`config.mk`:
```
export PLATFORM = ihp-sg13g2
export DESIGN_NAME = adder_operand_loader
export DESIGN_NICKNAME = d
export VERILOG_FILES = /design/src/rtl/adder_operand_loader_pkg.sv /design/src/rtl/adder_operand_loader_slot_buffer.sv /design/src/rtl/adder_operand_loader.sv
export SDC_FILE = /design/constraint.sdc
export NUM_CORES = 1
export LEC_CHECK = 0
export BUFFER_PORTS_ARGS = -buffer_cell sg13g2_buf_4
export CAP_MARGIN = 20
export CORE_UTILIZATION = 28
export DETAILED_ROUTE_END_ITERATION = 16
export MAX_ROUTING_LAYER = Metal4
export PLACE_DENSITY_LB_ADDON = 0.12
export SLEW_MARGIN = 15
export SYNTH_ARGS = -nofsm -noshare
export SYNTH_HDL_FRONTEND = slang
export SYNTH_SLANG_ARGS = --single-unit
```
`constraint.sdc`:
```
create_clock -name clk -period 2.9 [get_ports clk]
set_input_delay 0.29 -clock clk [delete_from_list [all_inputs] [get_ports clk]]
set_output_delay 0.29 -clock clk [all_outputs]
set_load 0.01 [all_outputs]
```
`src/rtl/adder_operand_loader_pkg.sv`:
```
// -----------------------------------------------------------------------------
// adder_operand_loader_pkg
//   Shared definitions for the operand loader that feeds the four-operand adder.
//   Holds the FSM state encoding, default operand width, operand count and the
//   width of the word counter, plus a small helper that flags the final word of
//   a set.
// -----------------------------------------------------------------------------
package adder_operand_loader_pkg;

  // COLLECT: gathering serial words; PRESENT: complete set held on outputs.
  typedef enum logic {
    COLLECT = 1'b0,
    PRESENT = 1'b1
  } state_e;

  localparam int W_DEF   = 4;
  localparam int N_OPS   = 4;
  localparam int CNT_W   = 2;
  // The last operand bypasses the slot buffer and goes straight to out_d,
  // so only N_OPS-1 slots are stored.
  localparam int N_SLOTS = N_OPS - 1;

  localparam logic [CNT_W-1:0] LAST_IDX = CNT_W'(N_OPS - 1);

  function automatic logic is_last_word(input logic [CNT_W-1:0] cnt);
    return (cnt == LAST_IDX);
  endfunction

endpackage

```
`src/rtl/adder_operand_loader_slot_buffer.sv`:
```
// -----------------------------------------------------------------------------
// loader_slot_buffer
//   Write-indexed register file holding the first N_SLOTS words of a set while
//   the remaining word is still outstanding. Reads are unregistered: every slot
//   is visible in parallel so the top level can copy the whole set on the edge
//   that accepts the final word.
//
// Ports
//   clk      : system clock, rising edge
//   res      : asynchronous active-low reset, clears every slot
//   we_i     : write enable
//   widx_i   : slot index to write (indices >= N_SLOTS are ignored)
//   wdata_i  : word to store
//   slot_o   : all stored slots, slot_o[0] is the first word of the set
// -----------------------------------------------------------------------------
module loader_slot_buffer
  import adder_operand_loader_pkg::*;
#(
  parameter int W = W_DEF
) (
  input  logic                          clk,
  input  logic                          res,
  input  logic                          we_i,
  input  logic [CNT_W-1:0]              widx_i,
  input  logic [W-1:0]                  wdata_i,
  output logic [N_SLOTS-1:0][W-1:0]     slot_o
);

  logic [N_SLOTS-1:0][W-1:0] slot_q;

  always_ff @(posedge clk or negedge res) begin
    if (!res) begin
      slot_q <= '0;
    end else begin
      for (int i = 0; i < N_SLOTS; i++) begin
        if (we_i && (widx_i == CNT_W'(i))) begin
          slot_q[i] <= wdata_i;
        end
      end
    end
  end

  assign slot_o = slot_q;

endmodule

```
`src/rtl/adder_operand_loader.sv`:
```
// -----------------------------------------------------------------------------
// adder_operand_loader
//   Upstream stage of the four-operand adder. Collects W-bit operand words from
//   a serial valid/ready stream and presents them as one parallel set (A..D)
//   under an out_valid/out_ready handshake. Data passes through bit-exact.
//
// Ports
//   clk       : system clock, rising edge
//   res       : asynchronous active-low reset
//   flush     : synchronous abort of a partial or pending set
//   in_data   : serial operand word
//   in_valid  : in_data valid
//   in_ready  : loader accepts in_data this cycle (high only while collecting)
//   out_a..d  : operand set, A is the first word accepted
//   out_valid : out_a..out_d hold a complete set
//   out_ready : downstream consumes the set this cycle
//   busy      : at least one word of a new set has been captured
//
// State table
//   state   | meaning
//   --------+--------------------------------------------------------------
//   COLLECT | accepting words into slots; outputs hold the previous set
//   PRESENT | complete set on out_a..out_d, waiting for out_ready
// -----------------------------------------------------------------------------
module adder_operand_loader
  import adder_operand_loader_pkg::*;
#(
  parameter int W = W_DEF
) (
  input  logic         clk,
  input  logic         res,
  input  logic         flush,
  input  logic [W-1:0] in_data,
  input  logic         in_valid,
  output logic         in_ready,
  output logic [W-1:0] out_a,
  output logic [W-1:0] out_b,
  output logic [W-1:0] out_c,
  output logic [W-1:0] out_d,
  output logic         out_valid,
  input  logic         out_ready,
  output logic         busy
);

  state_e                    state_q;
  logic [CNT_W-1:0]          cnt_q;
  logic [W-1:0]              out_a_q;
  logic [W-1:0]              out_b_q;
  logic [W-1:0]              out_c_q;
  logic [W-1:0]              out_d_q;
  logic                      out_valid_q;
  logic                      busy_q;

  logic                      accept;
  logic                      slot_we;
  logic [N_SLOTS-1:0][W-1:0] slot;

  // in_ready is a pure decode of the state register, so it is glitch-free and
  // already 1 as soon as reset releases.
  assign in_ready = (state_q == COLLECT);
  assign accept   = in_valid && in_ready;

  // A flushed accept must not leave a stale word behind; the final word never
  // needs a slot because it is routed straight to out_d.
  assign slot_we  = accept && !flush && !is_last_word(cnt_q);

  loader_slot_buffer #(
    .W (W)
  ) u_slot_buffer (
    .clk     (clk),
    .res     (res),
    .we_i    (slot_we),
    .widx_i  (cnt_q),
    .wdata_i (in_data),
    .slot_o  (slot)
  );

  always_ff @(posedge clk or negedge res) begin
    if (!res) begin
      state_q     <= COLLECT;
      cnt_q       <= '0;
      out_a_q     <= '0;
      out_b_q     <= '0;
      out_c_q     <= '0;
      out_d_q     <= '0;
      out_valid_q <= 1'b0;
      busy_q      <= 1'b0;
    end else if (flush) begin
      // Output operands deliberately keep the last completed set.
      state_q     <= COLLECT;
      cnt_q       <= '0;
      out_valid_q <= 1'b0;
      busy_q      <= 1'b0;
    end else begin
      case (state_q)
        COLLECT: begin
          if (accept) begin
            if (is_last_word(cnt_q)) begin
              out_a_q     <= slot[0];
              out_b_q     <= slot[1];
              out_c_q     <= slot[2];
              out_d_q     <= in_data;
              cnt_q       <= '0;
              state_q     <= PRESENT;
              out_valid_q <= 1'b1;
              busy_q      <= 1'b0;
            end else begin
              cnt_q  <= cnt_q + CNT_W'(1);
              busy_q <= 1'b1;
            end
          end
        end
        PRESENT: begin
          if (out_ready) begin
            state_q     <= COLLECT;
            out_valid_q <= 1'b0;
          end
        end
        default: begin
          state_q     <= COLLECT;
          out_valid_q <= 1'b0;
        end
      endcase
    end
  end

  assign out_a     = out_a_q;
  assign out_b     = out_b_q;
  assign out_c     = out_c_q;
  assign out_d     = out_d_q;
  assign out_valid = out_valid_q;
  assign busy      = busy_q;

endmodule

```
`ihp-sg13g2_excerpts/config.mk`:
```
# Some lines of ihp-sg13g2/config.mk
# The design's config.mk overrides what is set with ?=.
export DONT_USE_CELLS += \
sg13g2_lgcp_1 \
sg13g2_sighold \
sg13g2_slgcp_1 \
sg13g2_dfrbp_2
export MIN_ROUTING_LAYER    ?= Metal2
export MAX_ROUTING_LAYER    ?= Metal5
```
`ihp-sg13g2_excerpts/tech.lef`:
```
# Some lines of ihp-sg13g2/lef/sg13g2_tech.lef
LAYER Metal2
  TYPE ROUTING ;
  DIRECTION VERTICAL ;
  PITCH 0.48 ;
  WIDTH 0.20 ;
END Metal2
LAYER Metal3
  TYPE ROUTING ;
  DIRECTION HORIZONTAL ;
  PITCH 0.42 ;
  WIDTH 0.20 ;
END Metal3
LAYER Metal4
  TYPE ROUTING ;
  DIRECTION VERTICAL ;
  PITCH 0.48 ;
  WIDTH 0.20 ;
END Metal4
LAYER Metal5
  TYPE ROUTING ;
  DIRECTION HORIZONTAL ;
  PITCH 0.42 ;
  WIDTH 0.20 ;
END Metal5
# Some lines of ihp-sg13g2/lef/sg13g2_stdcell.lef
SITE CoreSite
  CLASS CORE ;
  SIZE 0.48 BY 3.78 ;
END CoreSite
```
`ihp-sg13g2_excerpts/setRC.tcl`:
```
# Some lines of ihp-sg13g2/setRC.tcl
# kohm/um and pF/um, for estimates until the routed wires are extracted.
set_layer_rc -layer Metal2 -resistance 2.53519E-03 -capacitance 1.69121E-04
set_layer_rc -layer Metal3 -resistance 1.54329E-03 -capacitance 1.82832E-04
set_layer_rc -layer Metal4 -resistance 6.31424E-04 -capacitance 1.66454E-04
set_layer_rc -layer Metal5 -resistance 6.84051E-04 -capacitance 8.57431E-05
set_wire_rc -signal -resistance 2.07259E-03 -capacitance 1.73072E-04
set_wire_rc -clock -resistance 2.48603E-03 -capacitance 1.44812E-04
```
`ihp-sg13g2_excerpts/cells.lib`:
```
/* Parts of the Liberty data used for synthesis and timing (excerpt, values as in the source).
   Cells: for some kinds of gate, the type with the most instances after synthesis (run 1). It also
   covers part of the worst setup path after synthesis (run 1). Some of that path's arcs have their
   delay table, in full. Where several tables fit an arc's edges, the slowest sets its delay; tables
   that set no delay on this path are left out. Other cells, attributes and tables are omitted. */
/* ihp-sg13g2/lib/sg13g2_stdcell_typ_1p20V_25C.lib */
library (sg13g2_stdcell_typ_1p20V_25C) {
  delay_model : table_lookup;
  capacitive_load_unit (1,pf);
  leakage_power_unit : "1pW";
  time_unit : "1ns";
  voltage_unit : "1V";
  input_threshold_pct_fall : 50;
  input_threshold_pct_rise : 50;
  nom_temperature : 25;
  nom_voltage : 1.2;
  output_threshold_pct_fall : 50;
  output_threshold_pct_rise : 50;
  slew_lower_threshold_pct_fall : 20;
  slew_lower_threshold_pct_rise : 20;
  slew_upper_threshold_pct_fall : 80;
  slew_upper_threshold_pct_rise : 80;
  operating_conditions (sg13g2_stdcell_typ_1p20V_25C) {
    process : 1;
    temperature : 25;
    voltage : 1.2;
  }
  lu_table_template (TIMING_DELAY_7x7ds1) {
    variable_1 : input_net_transition;
    variable_2 : total_output_net_capacitance;
  }
  cell (sg13g2_buf_2) {
    area : 9.072;
    pin (X) {
      direction : "output";
      function : "A";
      max_capacitance : 0.6;
      timing () {
        related_pin : "A";
        timing_sense : positive_unate;
        timing_type : combinational;
        cell_fall (TIMING_DELAY_7x7ds1) {
          index_1 ("0.0186, 0.0966, 0.174, 0.3294, 0.6408, 1.263, 2.5074");
          index_2 ("0.001, 0.0468, 0.078, 0.1296, 0.216, 0.36, 0.6");
          values ( \
            "0.0610477, 0.122568, 0.157706, 0.215185, 0.311077, 0.470558, 0.736255", \
            "0.0973287, 0.160149, 0.195372, 0.252816, 0.348678, 0.508213, 0.773823", \
            "0.121182, 0.185907, 0.221283, 0.278717, 0.374545, 0.533945, 0.799671", \
            "0.154834, 0.224317, 0.259635, 0.317004, 0.4127, 0.572011, 0.837483", \
            "0.200369, 0.278554, 0.314848, 0.371552, 0.466412, 0.625818, 0.890958", \
            "0.25536, 0.348347, 0.386094, 0.442896, 0.537948, 0.696205, 0.961124", \
            "0.323575, 0.436744, 0.478766, 0.539276, 0.635419, 0.794093, 1.05872" \
          );
        }
      }
    }
    pin (A) {
      direction : "input";
      capacitance : 0.00261926;
    }
  }
  cell (sg13g2_dfrbpq_1) {
    area : 48.9888;
    cell_leakage_power : 510.516;
    pin (Q) {
      direction : "output";
      function : "IQ";
      max_capacitance : 0.3;
    }
    pin (CLK) {
      direction : "input";
      capacitance : 0.00276968;
    }
    pin (D) {
      direction : "input";
      capacitance : 0.00141962;
    }
    pin (RESET_B) {
      direction : "input";
      capacitance : 0.00508666;
    }
    ff (IQ,IQN) {
      clear : "RESET_B'";
      clocked_on : "CLK";
      next_state : "D";
    }
  }
  cell (sg13g2_inv_1) {
    area : 5.4432;
    cell_leakage_power : 63.0032;
    pin (Y) {
      direction : "output";
      function : "!(A)";
      max_capacitance : 0.3;
    }
    pin (A) {
      direction : "input";
      capacitance : 0.00286745;
    }
  }
  cell (sg13g2_mux2_1) {
    area : 18.144;
    pin (X) {
      direction : "output";
      function : "(!S*A0)+(S*A1)";
      max_capacitance : 0.3;
      timing () {
        related_pin : "S";
        timing_sense : negative_unate;
        timing_type : combinational;
        when : "(A0 * !A1)";
        cell_fall (TIMING_DELAY_7x7ds1) {
          index_1 ("0.0186, 0.0966, 0.174, 0.3294, 0.6408, 1.263, 2.5074");
          index_2 ("0.001, 0.0234, 0.039, 0.0648, 0.108, 0.18, 0.3");
          values ( \
            "0.138607, 0.204684, 0.240811, 0.299048, 0.395457, 0.555442, 0.821987", \
            "0.171992, 0.237997, 0.274246, 0.332492, 0.428918, 0.58914, 0.855724", \
            "0.193266, 0.259153, 0.295551, 0.353757, 0.450214, 0.610351, 0.876965", \
            "0.223782, 0.289763, 0.326061, 0.384371, 0.480781, 0.640974, 0.90745", \
            "0.268417, 0.334422, 0.370815, 0.429111, 0.525507, 0.685743, 0.952196", \
            "0.330238, 0.396961, 0.433315, 0.491585, 0.588106, 0.748273, 1.01484", \
            "0.412935, 0.481315, 0.517845, 0.576458, 0.672935, 0.833431, 1.0999" \
          );
        }
      }
    }
    pin (A0) {
      direction : "input";
      capacitance : 0.00278055;
    }
    pin (A1) {
      direction : "input";
      capacitance : 0.00288461;
    }
    pin (S) {
      direction : "input";
      capacitance : 0.00505031;
    }
  }
  cell (sg13g2_mux2_2) {
    area : 19.9584;
    cell_leakage_power : 309.292;
    pin (X) {
      direction : "output";
      function : "(!S*A0)+(S*A1)";
      max_capacitance : 0.6;
    }
    pin (A0) {
      direction : "input";
      capacitance : 0.00277208;
    }
    pin (A1) {
      direction : "input";
      capacitance : 0.00287527;
    }
    pin (S) {
      direction : "input";
      capacitance : 0.00504218;
    }
  }
}
```
* Use of the excerpt's cells after synthesis (run 1) *
instances and area
  cell                           count  total area (µm²)
  dfrbpq_1                       33     1616.6
  mux2_2                         16     319.3
  mux2_1                         12     217.7
  inv_1                          4      21.8
  buf_2                          1      9.1
  types not in the excerpt (16)  20     223.2
  total                          86     2407.7

* Worst setup path after synthesis (run 1), arc by arc *
OpenSTA, ideal clock, no wires.

launch
  path type = input to register
  input arrival = 0.2900 ns

arcs
  cell    pins    edge in and out  slew at the input (ns)  fanout  load capacitance (pF)  arc delay (ns)  arrival at the output (ns)
  buf_2   A to X  fall to fall     0.0000                  9       0.0292                 0.0901          0.3801
  nor4_1  A to Y  fall to rise     0.0562                  4       0.0204                 0.3592          0.7393
  mux2_1  S to X  rise to fall     0.3942                  1       0.0014                 0.2343          0.9736

end of the path
  data arrival time = 0.9736 ns
  required time = 2.7779 ns
  setup slack = 1.8043 ns

==> reports/qor.yml, run 1 <==
syn_nets: 95
relSlewSlack: 0.754
syn_area_um2: 2410
cp.required_ns: 3.01
die-area_um2: 16300
mostFrequentLayoutCells: "36 x buf_4, 33 x dfrbpq_1, 16 x mux2_2, 12 x mux2_1, 11 x inv_1"
synth_seq_area_share: 0.671
final_nets: 139
power_frac_clock: 0.206
clk_path_buf_depth: 2
min_path_type: "primary input to register"
clock_sinks: 33
power.density_nw_per_um2: 381
grt_max_degree: 9
io_buffers: 27
grt_pass1_wl_um: 6160
clkSlewWorstSetupHoldPaths_ns: 0.04
critPathKind: "register to register"
die_x_um: 128
vdd_drop_max_mv: 1.14
antenna_found_initial: 0
period_minus_slack_ns: 1.25
first_iter_violations: 20
io_pins: 28
final_common_cell: "buf_4"
finalSetupViolCount: 0
post_drt_wl_per_cell_um: 28.9
postSynthCellCount: 86
cp.arrival_ns: 1.36
cp-end-kind: "register"
cts_resized: 0
yosysTopAreaCell: "dfrbpq_1"
comb_power_share: 0.118
tightest_slew_ns: 0.617
grtUsageTotal: 0.0523
synth_cell_type_count: 21
cts_buffers: 9
finClkSkew_ns: 0.00344
drv_slew: 0
crit_fanout: 6
drt_wl_total_um: 3900
outcome: "finished clean"
yosys_warnings: 1
finalCritPeriodShare: 0.432
grt_pass1_vias: 914
core_um2: 8360
tns_ns: 0
max_freq_mhz: 799
grt-ovfl-total: 0
rows: 24
synth_area_leaders: "dfrbpq_1 67%, mux2_2 13%, mux2_1 9.0%"
cts_root_buf: "buf_4"
cts_setup_buffers: 0
taps: 0
p_int_w: 0.000953
drv_fanout: 0
start_kind: "register"
post-dp-hpwl_um: 2920
post-route-drc-count: 0
vias_per_cell: 5.79
synthDominantCellAreaShare: 0.671
initial_core_util: 0.288
cts_htree_levels: 3
cts_tree: "done"
rsz0062_at_grt: "false"
syn_avg_cell_area_um2: 28.0
postRouteAntennaNets: 0
antenna_cells: 0
ctsHoldBuffers: 0
p_sw_w: 0.000186
seqPwrFrac: 0.676
dr.pass1.iters: 3
area_delta_synth_final_pct: 24.3
synth-seq-cells: 33
gp_congestion: 0.560
drive_gt1_frac: 0.407
clk_latency_ns: 0.22
die_y_um: 128
p_sw_frac: 0.164
vias: 782
fin_util: 0.358
leakage_nw: 352
hold_violations: 0
maxCapViolations: 0
cell families after synthesis:
logic type	share of synthesized area
flops	0.671
xor+xnor	0.00603
compound gates	0.0211
simple gates	0.0558
mux	0.223
buf+inv	0.0226
metrics by stage:
stage	hold slack, ns	worst slack [ns]	total power, W	area, µm²	cells
2_1_floorplan	0.299	1.80	0.000838	2410	86
3_3_place_gp	0.303	1.47	0.000917	2830	119
3_5_place_dp	0.307	1.45	0.000918	2830	119
4_1_cts	0.185	1.62	0.00116	2990	135
5_1_grt	0.172	1.53	0.00119	2990	135
6_report	0.196	1.65	0.00114	2990	135
power groups by stage:
| stage | clock network (W) | registers [W] | logic (W) |
|---|---|---|---|
| 3_5_place_dp | 0 | 0.000780 | 0.000138 |
| 3_3_place_gp | 0 | 0.000779 | 0.000138 |
| 4_1_cts | 0.000245 | 0.000774 | 0.000138 |
| 5_1_grt | 0.000264 | 0.000781 | 0.000147 |
| 6_report | 0.000235 | 0.000771 | 0.000135 |
| 2_1_floorplan | 0 | 0.000776 | 0.0000626 |
synth_stat cells (all sizes together):
cell type  instances
a21oi              3
a221oi             1
and2               1
buf                2
dfrbpq            33
inv                4
mux2              28
nand2              1
nand2b             2
nand3              1
nand3b             1
nor2               2
nor2b              1
nor3               1
nor4               2
o21ai              1
or2                1
xnor2              1
layer usage:
| layer | routed length (µm) | vias up | track usage |
|---|---|---|---|
| Metal5 | 0 | - | - |
| Metal3 | 1770 | 0 | 0.0595 |
| Metal2 | 2130 | 354 | 0.0951 |
| Metal1 | - | 428 | - |
| Metal4 | 0 | 0 | 0 |
layout make-up:
class / instances / area (µm²)
clock inverter: 7 / 38.1
timing repair buffer: 35 / 450
multi-input combinational: 47 / 737
inverter: 4 / 21.8
clock buffer: 9 / 131
sequential: 33 / 1620
fill: 536 / 5370
path summary, 6_finish.rpt:
kind,cells past startpoint,slack (ns),end,start
max,3,1.65,u_slot_buffer.slot_o[1],state_q
min,2,0.20,state_q,flush
max reg2reg,3,1.65,u_slot_buffer.slot_o[1],state_q
min reg2reg,2,0.31,out_valid,out_valid
max in group asynchronous,4,1.96,cnt_q[1],res
min in group asynchronous,1,0.26,out_b[3],res
sequential cells by signal (all words and copies together), names as in the netlist:
name,flops
u_slot_buffer.slot_o,12
out_d,4
out_valid,1
out_c,4
state_q,1
cnt_q,2
out_a,4
busy,1
out_b,4
worst max-delay path, cell delays in order, from the launching register on:
cell	delay, ns
dfrbpq_1	0.20
nand2b_2	0.16
nor4_1	0.50
mux2_1	0.27
Note: power is estimated with default switching activity, not from simulation.
==> run 2: changes to the inputs <==
Clock period 2.9 ns to 1.2 ns, I/O delays scaled along.
==> run 2 against run 1 <==
  * Design area rose by 1.8%
  * Routed wire length increased by 1.1%
  * Combinational power increased by 150%
  * First-iteration DRC count is 40% higher
  * Sequential share of layout area down 0.96 points
  * Via count is 1.4% lower
  * Setup slack got worse by 1.5 ns
  * Hold slack lost 0.13 ns
  * Clock-buffer cell count did not move
  * Clock skew rose by 0.0025 ns
  * Critical path type unchanged
  * Largest power group unchanged
  * Highest routed layer unchanged
==> reports/qor.yml, run 2 (same netlist as run 1, synthesis figures left out) <==
whs_ns: 0.0697  # -0.127 ns
crit_fanout: 6  # unchanged
leakage_nw: 351  # about the same
placed_cell_area_um2: 2880  # +1.9%
fin_util: 0.365  # +0.00651
io_buffers: 27  # unchanged
antenna_cells: 0  # unchanged
cts_setup_buffers: 0  # unchanged
cp.arrival_ns: 1.18  # -0.18 ns
die_x_um: 128  # unchanged
cp_cell_sequence: "nand2b_2 > nor3_2 > buf_2 > mux2_2"
dr.pass1.iters: 4  # +1
use_metal4: 0  # unchanged
grt_pass1_vias: 883  # -3.4%
taps: 0  # unchanged
cp.required_ns: 1.31  # -1.70 ns
vdd_drop_max_mv: 3.31  # +190%
largest_register_ffs: 12  # unchanged
die_y_um: 128  # unchanged
tightest_slew_ns: 0.229  # -0.389 ns
initial_core_util: 0.288  # unchanged
drv_fanout: 0  # unchanged
clk_latency_ns: 0.23  # about the same
mostFrequentLayoutCells: "36 x buf_4, 33 x dfrbpq_1, 16 x mux2_2, 12 x mux2_1"
use_metal2: 0.105  # +0.0103
grt_pass1_wl_um: 6310  # +2.5%
gp_congestion: 0.561  # +0.16%
outcome: "finished clean"
finalSetupViolCount: 0  # unchanged
cts_root_buf: "buf_4"
cp-end-kind: "register"
finalCritPeriodShare: 0.890  # +0.459
crit_buf_inv: 1  # +1
area_delta_synth_final_pct: 26.6
cp_slowest_stage_delay_ns: 0.21  # -0.29 ns
crit_family: "simple AND/OR/NAND/NOR gates"
post-route-drc-count: 0  # unchanged
vias_per_cell: 5.51  # -4.9%
busiest_layer: "Metal2"
first_iter_violations: 28  # +40%
fin_ws_ns: 0.132  # -1.52 ns
cts_htree_levels: 3  # unchanged
rows: 24  # unchanged
finClkSkew_ns: 0.00597  # +0.00253 ns
relSlewSlack: 0.909  # +0.155
vias: 771  # -1.4%
use_metal3: 0.0569  # -0.00268
grt_max_degree: 9  # unchanged
design_area_um2: 3050  # +1.8%
io_pins: 28  # unchanged
cts_tree: "done"
core_um2: 8360  # unchanged
clkSlewWorstSetupHoldPaths_ns: 0.04  # about the same
die-area_um2: 16300  # unchanged
max_freq_mhz: 936  # +17%
power.density_nw_per_um2: 906  # +140%
grtUsageTotal: 0.0544  # +0.00204
drt_wl_total_um: 3950  # +1.1%
drv_slew: 0  # unchanged
clk_path_buf_depth: 2  # unchanged
hold_violations: 0  # unchanged
start_kind: "register"
drive_gt1_frac: 0.407  # about the same
grt-ovfl-total: 0  # unchanged
postRouteAntennaNets: 0  # unchanged
cpMaxStageDelayCell: "nor3_2"
clock_sinks: 33  # unchanged
critPathKind: "register to register"
tns_ns: 0  # unchanged
ctsHoldBuffers: 0  # unchanged
period_minus_slack_ns: 1.07  # -0.183 ns
final_nets: 144  # +3.6%
final_common_cell: "buf_4"
cts_buffers: 9  # unchanged
place_ws_ns: 0.132  # -1.32 ns
antenna_found_initial: 0  # unchanged
post_drt_wl_per_cell_um: 28.2  # -2.5%
cts_resized: 0  # unchanged
min_path_type: "primary input to register"
post-dp-hpwl_um: 2990  # +2.4%
maxCapViolations: 0  # unchanged
rsz0062_at_grt: "false"
## run 2: layout make-up
type                    count  area [µm²]
clock buffers               9         131
clock inverters             7        38.1
fillers                   528        5310
inverters                   4        21.8
multi-input cells          47         737
flip-flops and latches     33        1620
repair buffers             40         504
## run 2: where the power goes
group          switching (W)  internal (W)
clock               0.000276      0.000292
combinational       0.000103      0.000231
sequential         0.0000771       0.00178
total               0.000456       0.00231
## run 2: worst paths after layout
path | start | endpoint | slack (ns) | cells past startpoint
setup / recovery | state_q | out_d[1] | 0.13 | 4
hold / removal | out_ready | out_valid | 0.07 | 2
setup reg to reg | state_q | out_d[1] | 0.13 | 4
hold reg to reg | u_slot_buffer.slot_o[7] | u_slot_buffer.slot_o[7] | 0.32 | 1
max in group asynchronous | res | out_c[3] | 0.81 | 2
min in group asynchronous | res | out_d[0] | 0.10 | 1
## run 2: stage by stage
stage | power [W] | instances
2_1_floorplan | 0.00203 | 86
6_report | 0.00276 | 140
4_1_cts | 0.00280 | 140
3_3_place_gp | 0.00222 | 124
3_5_place_dp | 0.00222 | 124
5_1_grt | 0.00290 | 140
## run 2: layer usage
metal | vias up | wire, µm
Metal5 | - | 0
Metal3 | 0 | 1690
Metal2 | 336 | 2260
Metal1 | 435 | -
Metal4 | 0 | 0
==> run 3: changes to the inputs <==
Settings changed: CAP_MARGIN 20 to not set, CORE_ASPECT_RATIO set to 1.4.
==> run 3 against run 2 <==
  * Critical path type unchanged
  * Utilization grew 0.38 points
  * Fmax rose by 1.1%
  * Total power fell by 0.19%
  * Final cell count unchanged
  * Largest power group unchanged
==> reports/qor.yml, run 3 (same netlist as run 1, synthesis figures left out) <==
outcome: "finished clean"
clkSlewWorstSetupHoldPaths_ns: 0.04  # about the same
hold_violations: 0  # unchanged
start_kind: "register"
drv_fanout: 0  # unchanged
gp_congestion: 0.590  # +5.3%
power_w: 0.00276  # -0.19%
use_metal2: 0.0945  # -0.0109
drv_slew: 0  # unchanged
layout.cells.non_filler: 140  # unchanged
grt-ovfl-total: 0  # unchanged
clk_latency_ns: 0.22  # about the same
tns_ns: 0  # unchanged
cts_htree_levels: 3  # unchanged
cp.required_ns: 1.31  # about the same
cts_buffers: 9  # unchanged
mostFrequentLayoutCells: "36 x buf_4, 33 x dfrbpq_1, 16 x mux2_2, 12 x mux2_1, 12 x buf_1"
clk_path_buf_depth: 2  # unchanged
postRouteAntennaNets: 0  # unchanged
p_sw_w: 0.000451  # -0.98%
cts_root_buf: "buf_4"
taps: 0  # unchanged
cp-end-kind: "register"
area_delta_synth_final_pct: 25.9
startpoint: "state_q"
comb_power_share: 0.119  # -0.002
p_int_w: 0.00230  # about the same
die_x_um: 113  # -11%
grt_pass1_wl_um: 6190  # -1.8%
power_frac_clock: 0.205  # about the same
io_buffers: 27  # unchanged
die_y_um: 145  # +13%
power.density_nw_per_um2: 909  # +0.35%
seq_area_um2: 1620  # unchanged
vias: 778  # +0.91%
cts_setup_buffers: 0  # unchanged
critPathKind: "register to register"
clock_sinks: 33  # unchanged
post-dp-hpwl_um: 2950  # -1.4%
ctsHoldBuffers: 0  # unchanged
max_freq_mhz: 946  # +1.1%
post_drt_wl_per_cell_um: 28.3  # +0.28%
die-area_um2: 16400  # +0.56%
multiInputGateArea_um2: 737  # unchanged
placedCellCount: 124  # unchanged
antenna_cells: 0  # unchanged
final_nets: 144  # unchanged
rows: 28  # +17%
core_um2: 8230  # -1.6%
period_minus_slack_ns: 1.06  # -0.0119 ns
endpoint: "out_c[1]"
rsz0062_at_grt: "false"
grt_max_degree: 9  # unchanged
relSlewSlack: 0.907  # -0.00168
whs_ns: 0.0722  # +0.00254 ns
maxCapViolations: 0  # unchanged
dr.pass1.iters: 3  # -1
initial_core_util: 0.293  # +0.00457
crit_fanout: 8  # +2
use_metal4: 0  # unchanged
r2r_cells: 4  # unchanged
drt_wl_total_um: 3960  # +0.28%
first_iter_violations: 36  # +29%
r2r_end: "out_c[1]"
fillers: 520  # -1.5%
p_sw_frac: 0.164  # -0.00131
ff2ff_setup_slack_ns: 0.14  # about the same
vdd_drop_max_mv: 2.34  # -30%
cts_resized: 0  # unchanged
drive_gt1_frac: 0.400  # -0.00714
seqPwrFrac: 0.676  # +0.002
use_metal3: 0.0603  # +0.00340
cp.arrival_ns: 1.16  # -0.02 ns
min_path_type: "primary input to register"
vias_per_cell: 5.56  # +0.91%
leakage_nw: 343  # -2.3%
finClkSkew_ns: 0.00143  # -0.00454 ns
grtUsageTotal: 0.0523  # -0.00211
final_common_cell: "buf_4"
io_pins: 28  # unchanged
grt_pass1_vias: 918  # +4.0%
cts_tree: "done"
largest_register_ffs: 12  # unchanged
reg2reg_from: "state_q"
antenna_found_initial: 0  # unchanged
finalSetupViolCount: 0  # unchanged
finalCritPeriodShare: 0.880  # -0.00988
post-route-drc-count: 0  # unchanged
busiest_layer: "Metal2"
tightest_slew_ns: 0.233  # +0.00422 ns
## run 3: layer usage
layer / wire length [µm] / vias to the layer above
Metal1: - / 433
Metal2: 2210 / 343
Metal3: 1740 / 2
Metal4: 2 / 0
Metal5: 0 / -
## run 3: how the worst min path moves through the flow
| stage | start | endpoint | slack (ns) | cells after the start |
|---|---|---|---|---|
| detailed placement | out_ready | out_valid | 0.30 | 2 |
| CTS | out_ready | out_valid | 0.06 | 2 |
| finish | out_ready | out_valid | 0.07 | 2 |
| floorplan | out_ready | out_valid | 0.21 | 1 |
| global placement | out_ready | out_valid | 0.31 | 2 |
| global route | out_ready | out_valid | 0.04 | 2 |
## run 3: area by class of cell
cell class              instances  area share
multi-input cells              47       0.243
clock inverters                 7      0.0126
repair buffers                 40       0.161
inverters                       4     0.00718
clock buffers                   9      0.0431
flip-flops and latches         33       0.533
## run 3: per-stage QoR
step	setup slack [ns]	cell area, µm²	util
after CTS	0.129	3030	0.368
final	0.143	3030	0.368
after global routing	0.0677	3030	0.368
after global placement	0.171	2860	0.348
after floorplan	0.165	2410	-
after detailed placement	0.137	2860	0.348
## run 3: critical path, stage by stage, from the launching register on
cell and delay [ns]:
dfrbpq_1 0.21, nand2b_2 0.16, nor3_2 0.11, buf_1 0.23, mux2_2 0.23
## run 3: power by group through the flow
stage | logic [W] | registers, W | clock network [W]
6_report | 0.000329 | 0.00186 | 0.000564
5_1_grt | 0.000361 | 0.00188 | 0.000646
4_1_cts | 0.000338 | 0.00187 | 0.000591
3_5_place_dp | 0.000338 | 0.00188 | 0
3_3_place_gp | 0.000334 | 0.00188 | 0
2_1_floorplan | 0.000151 | 0.00187 | 0
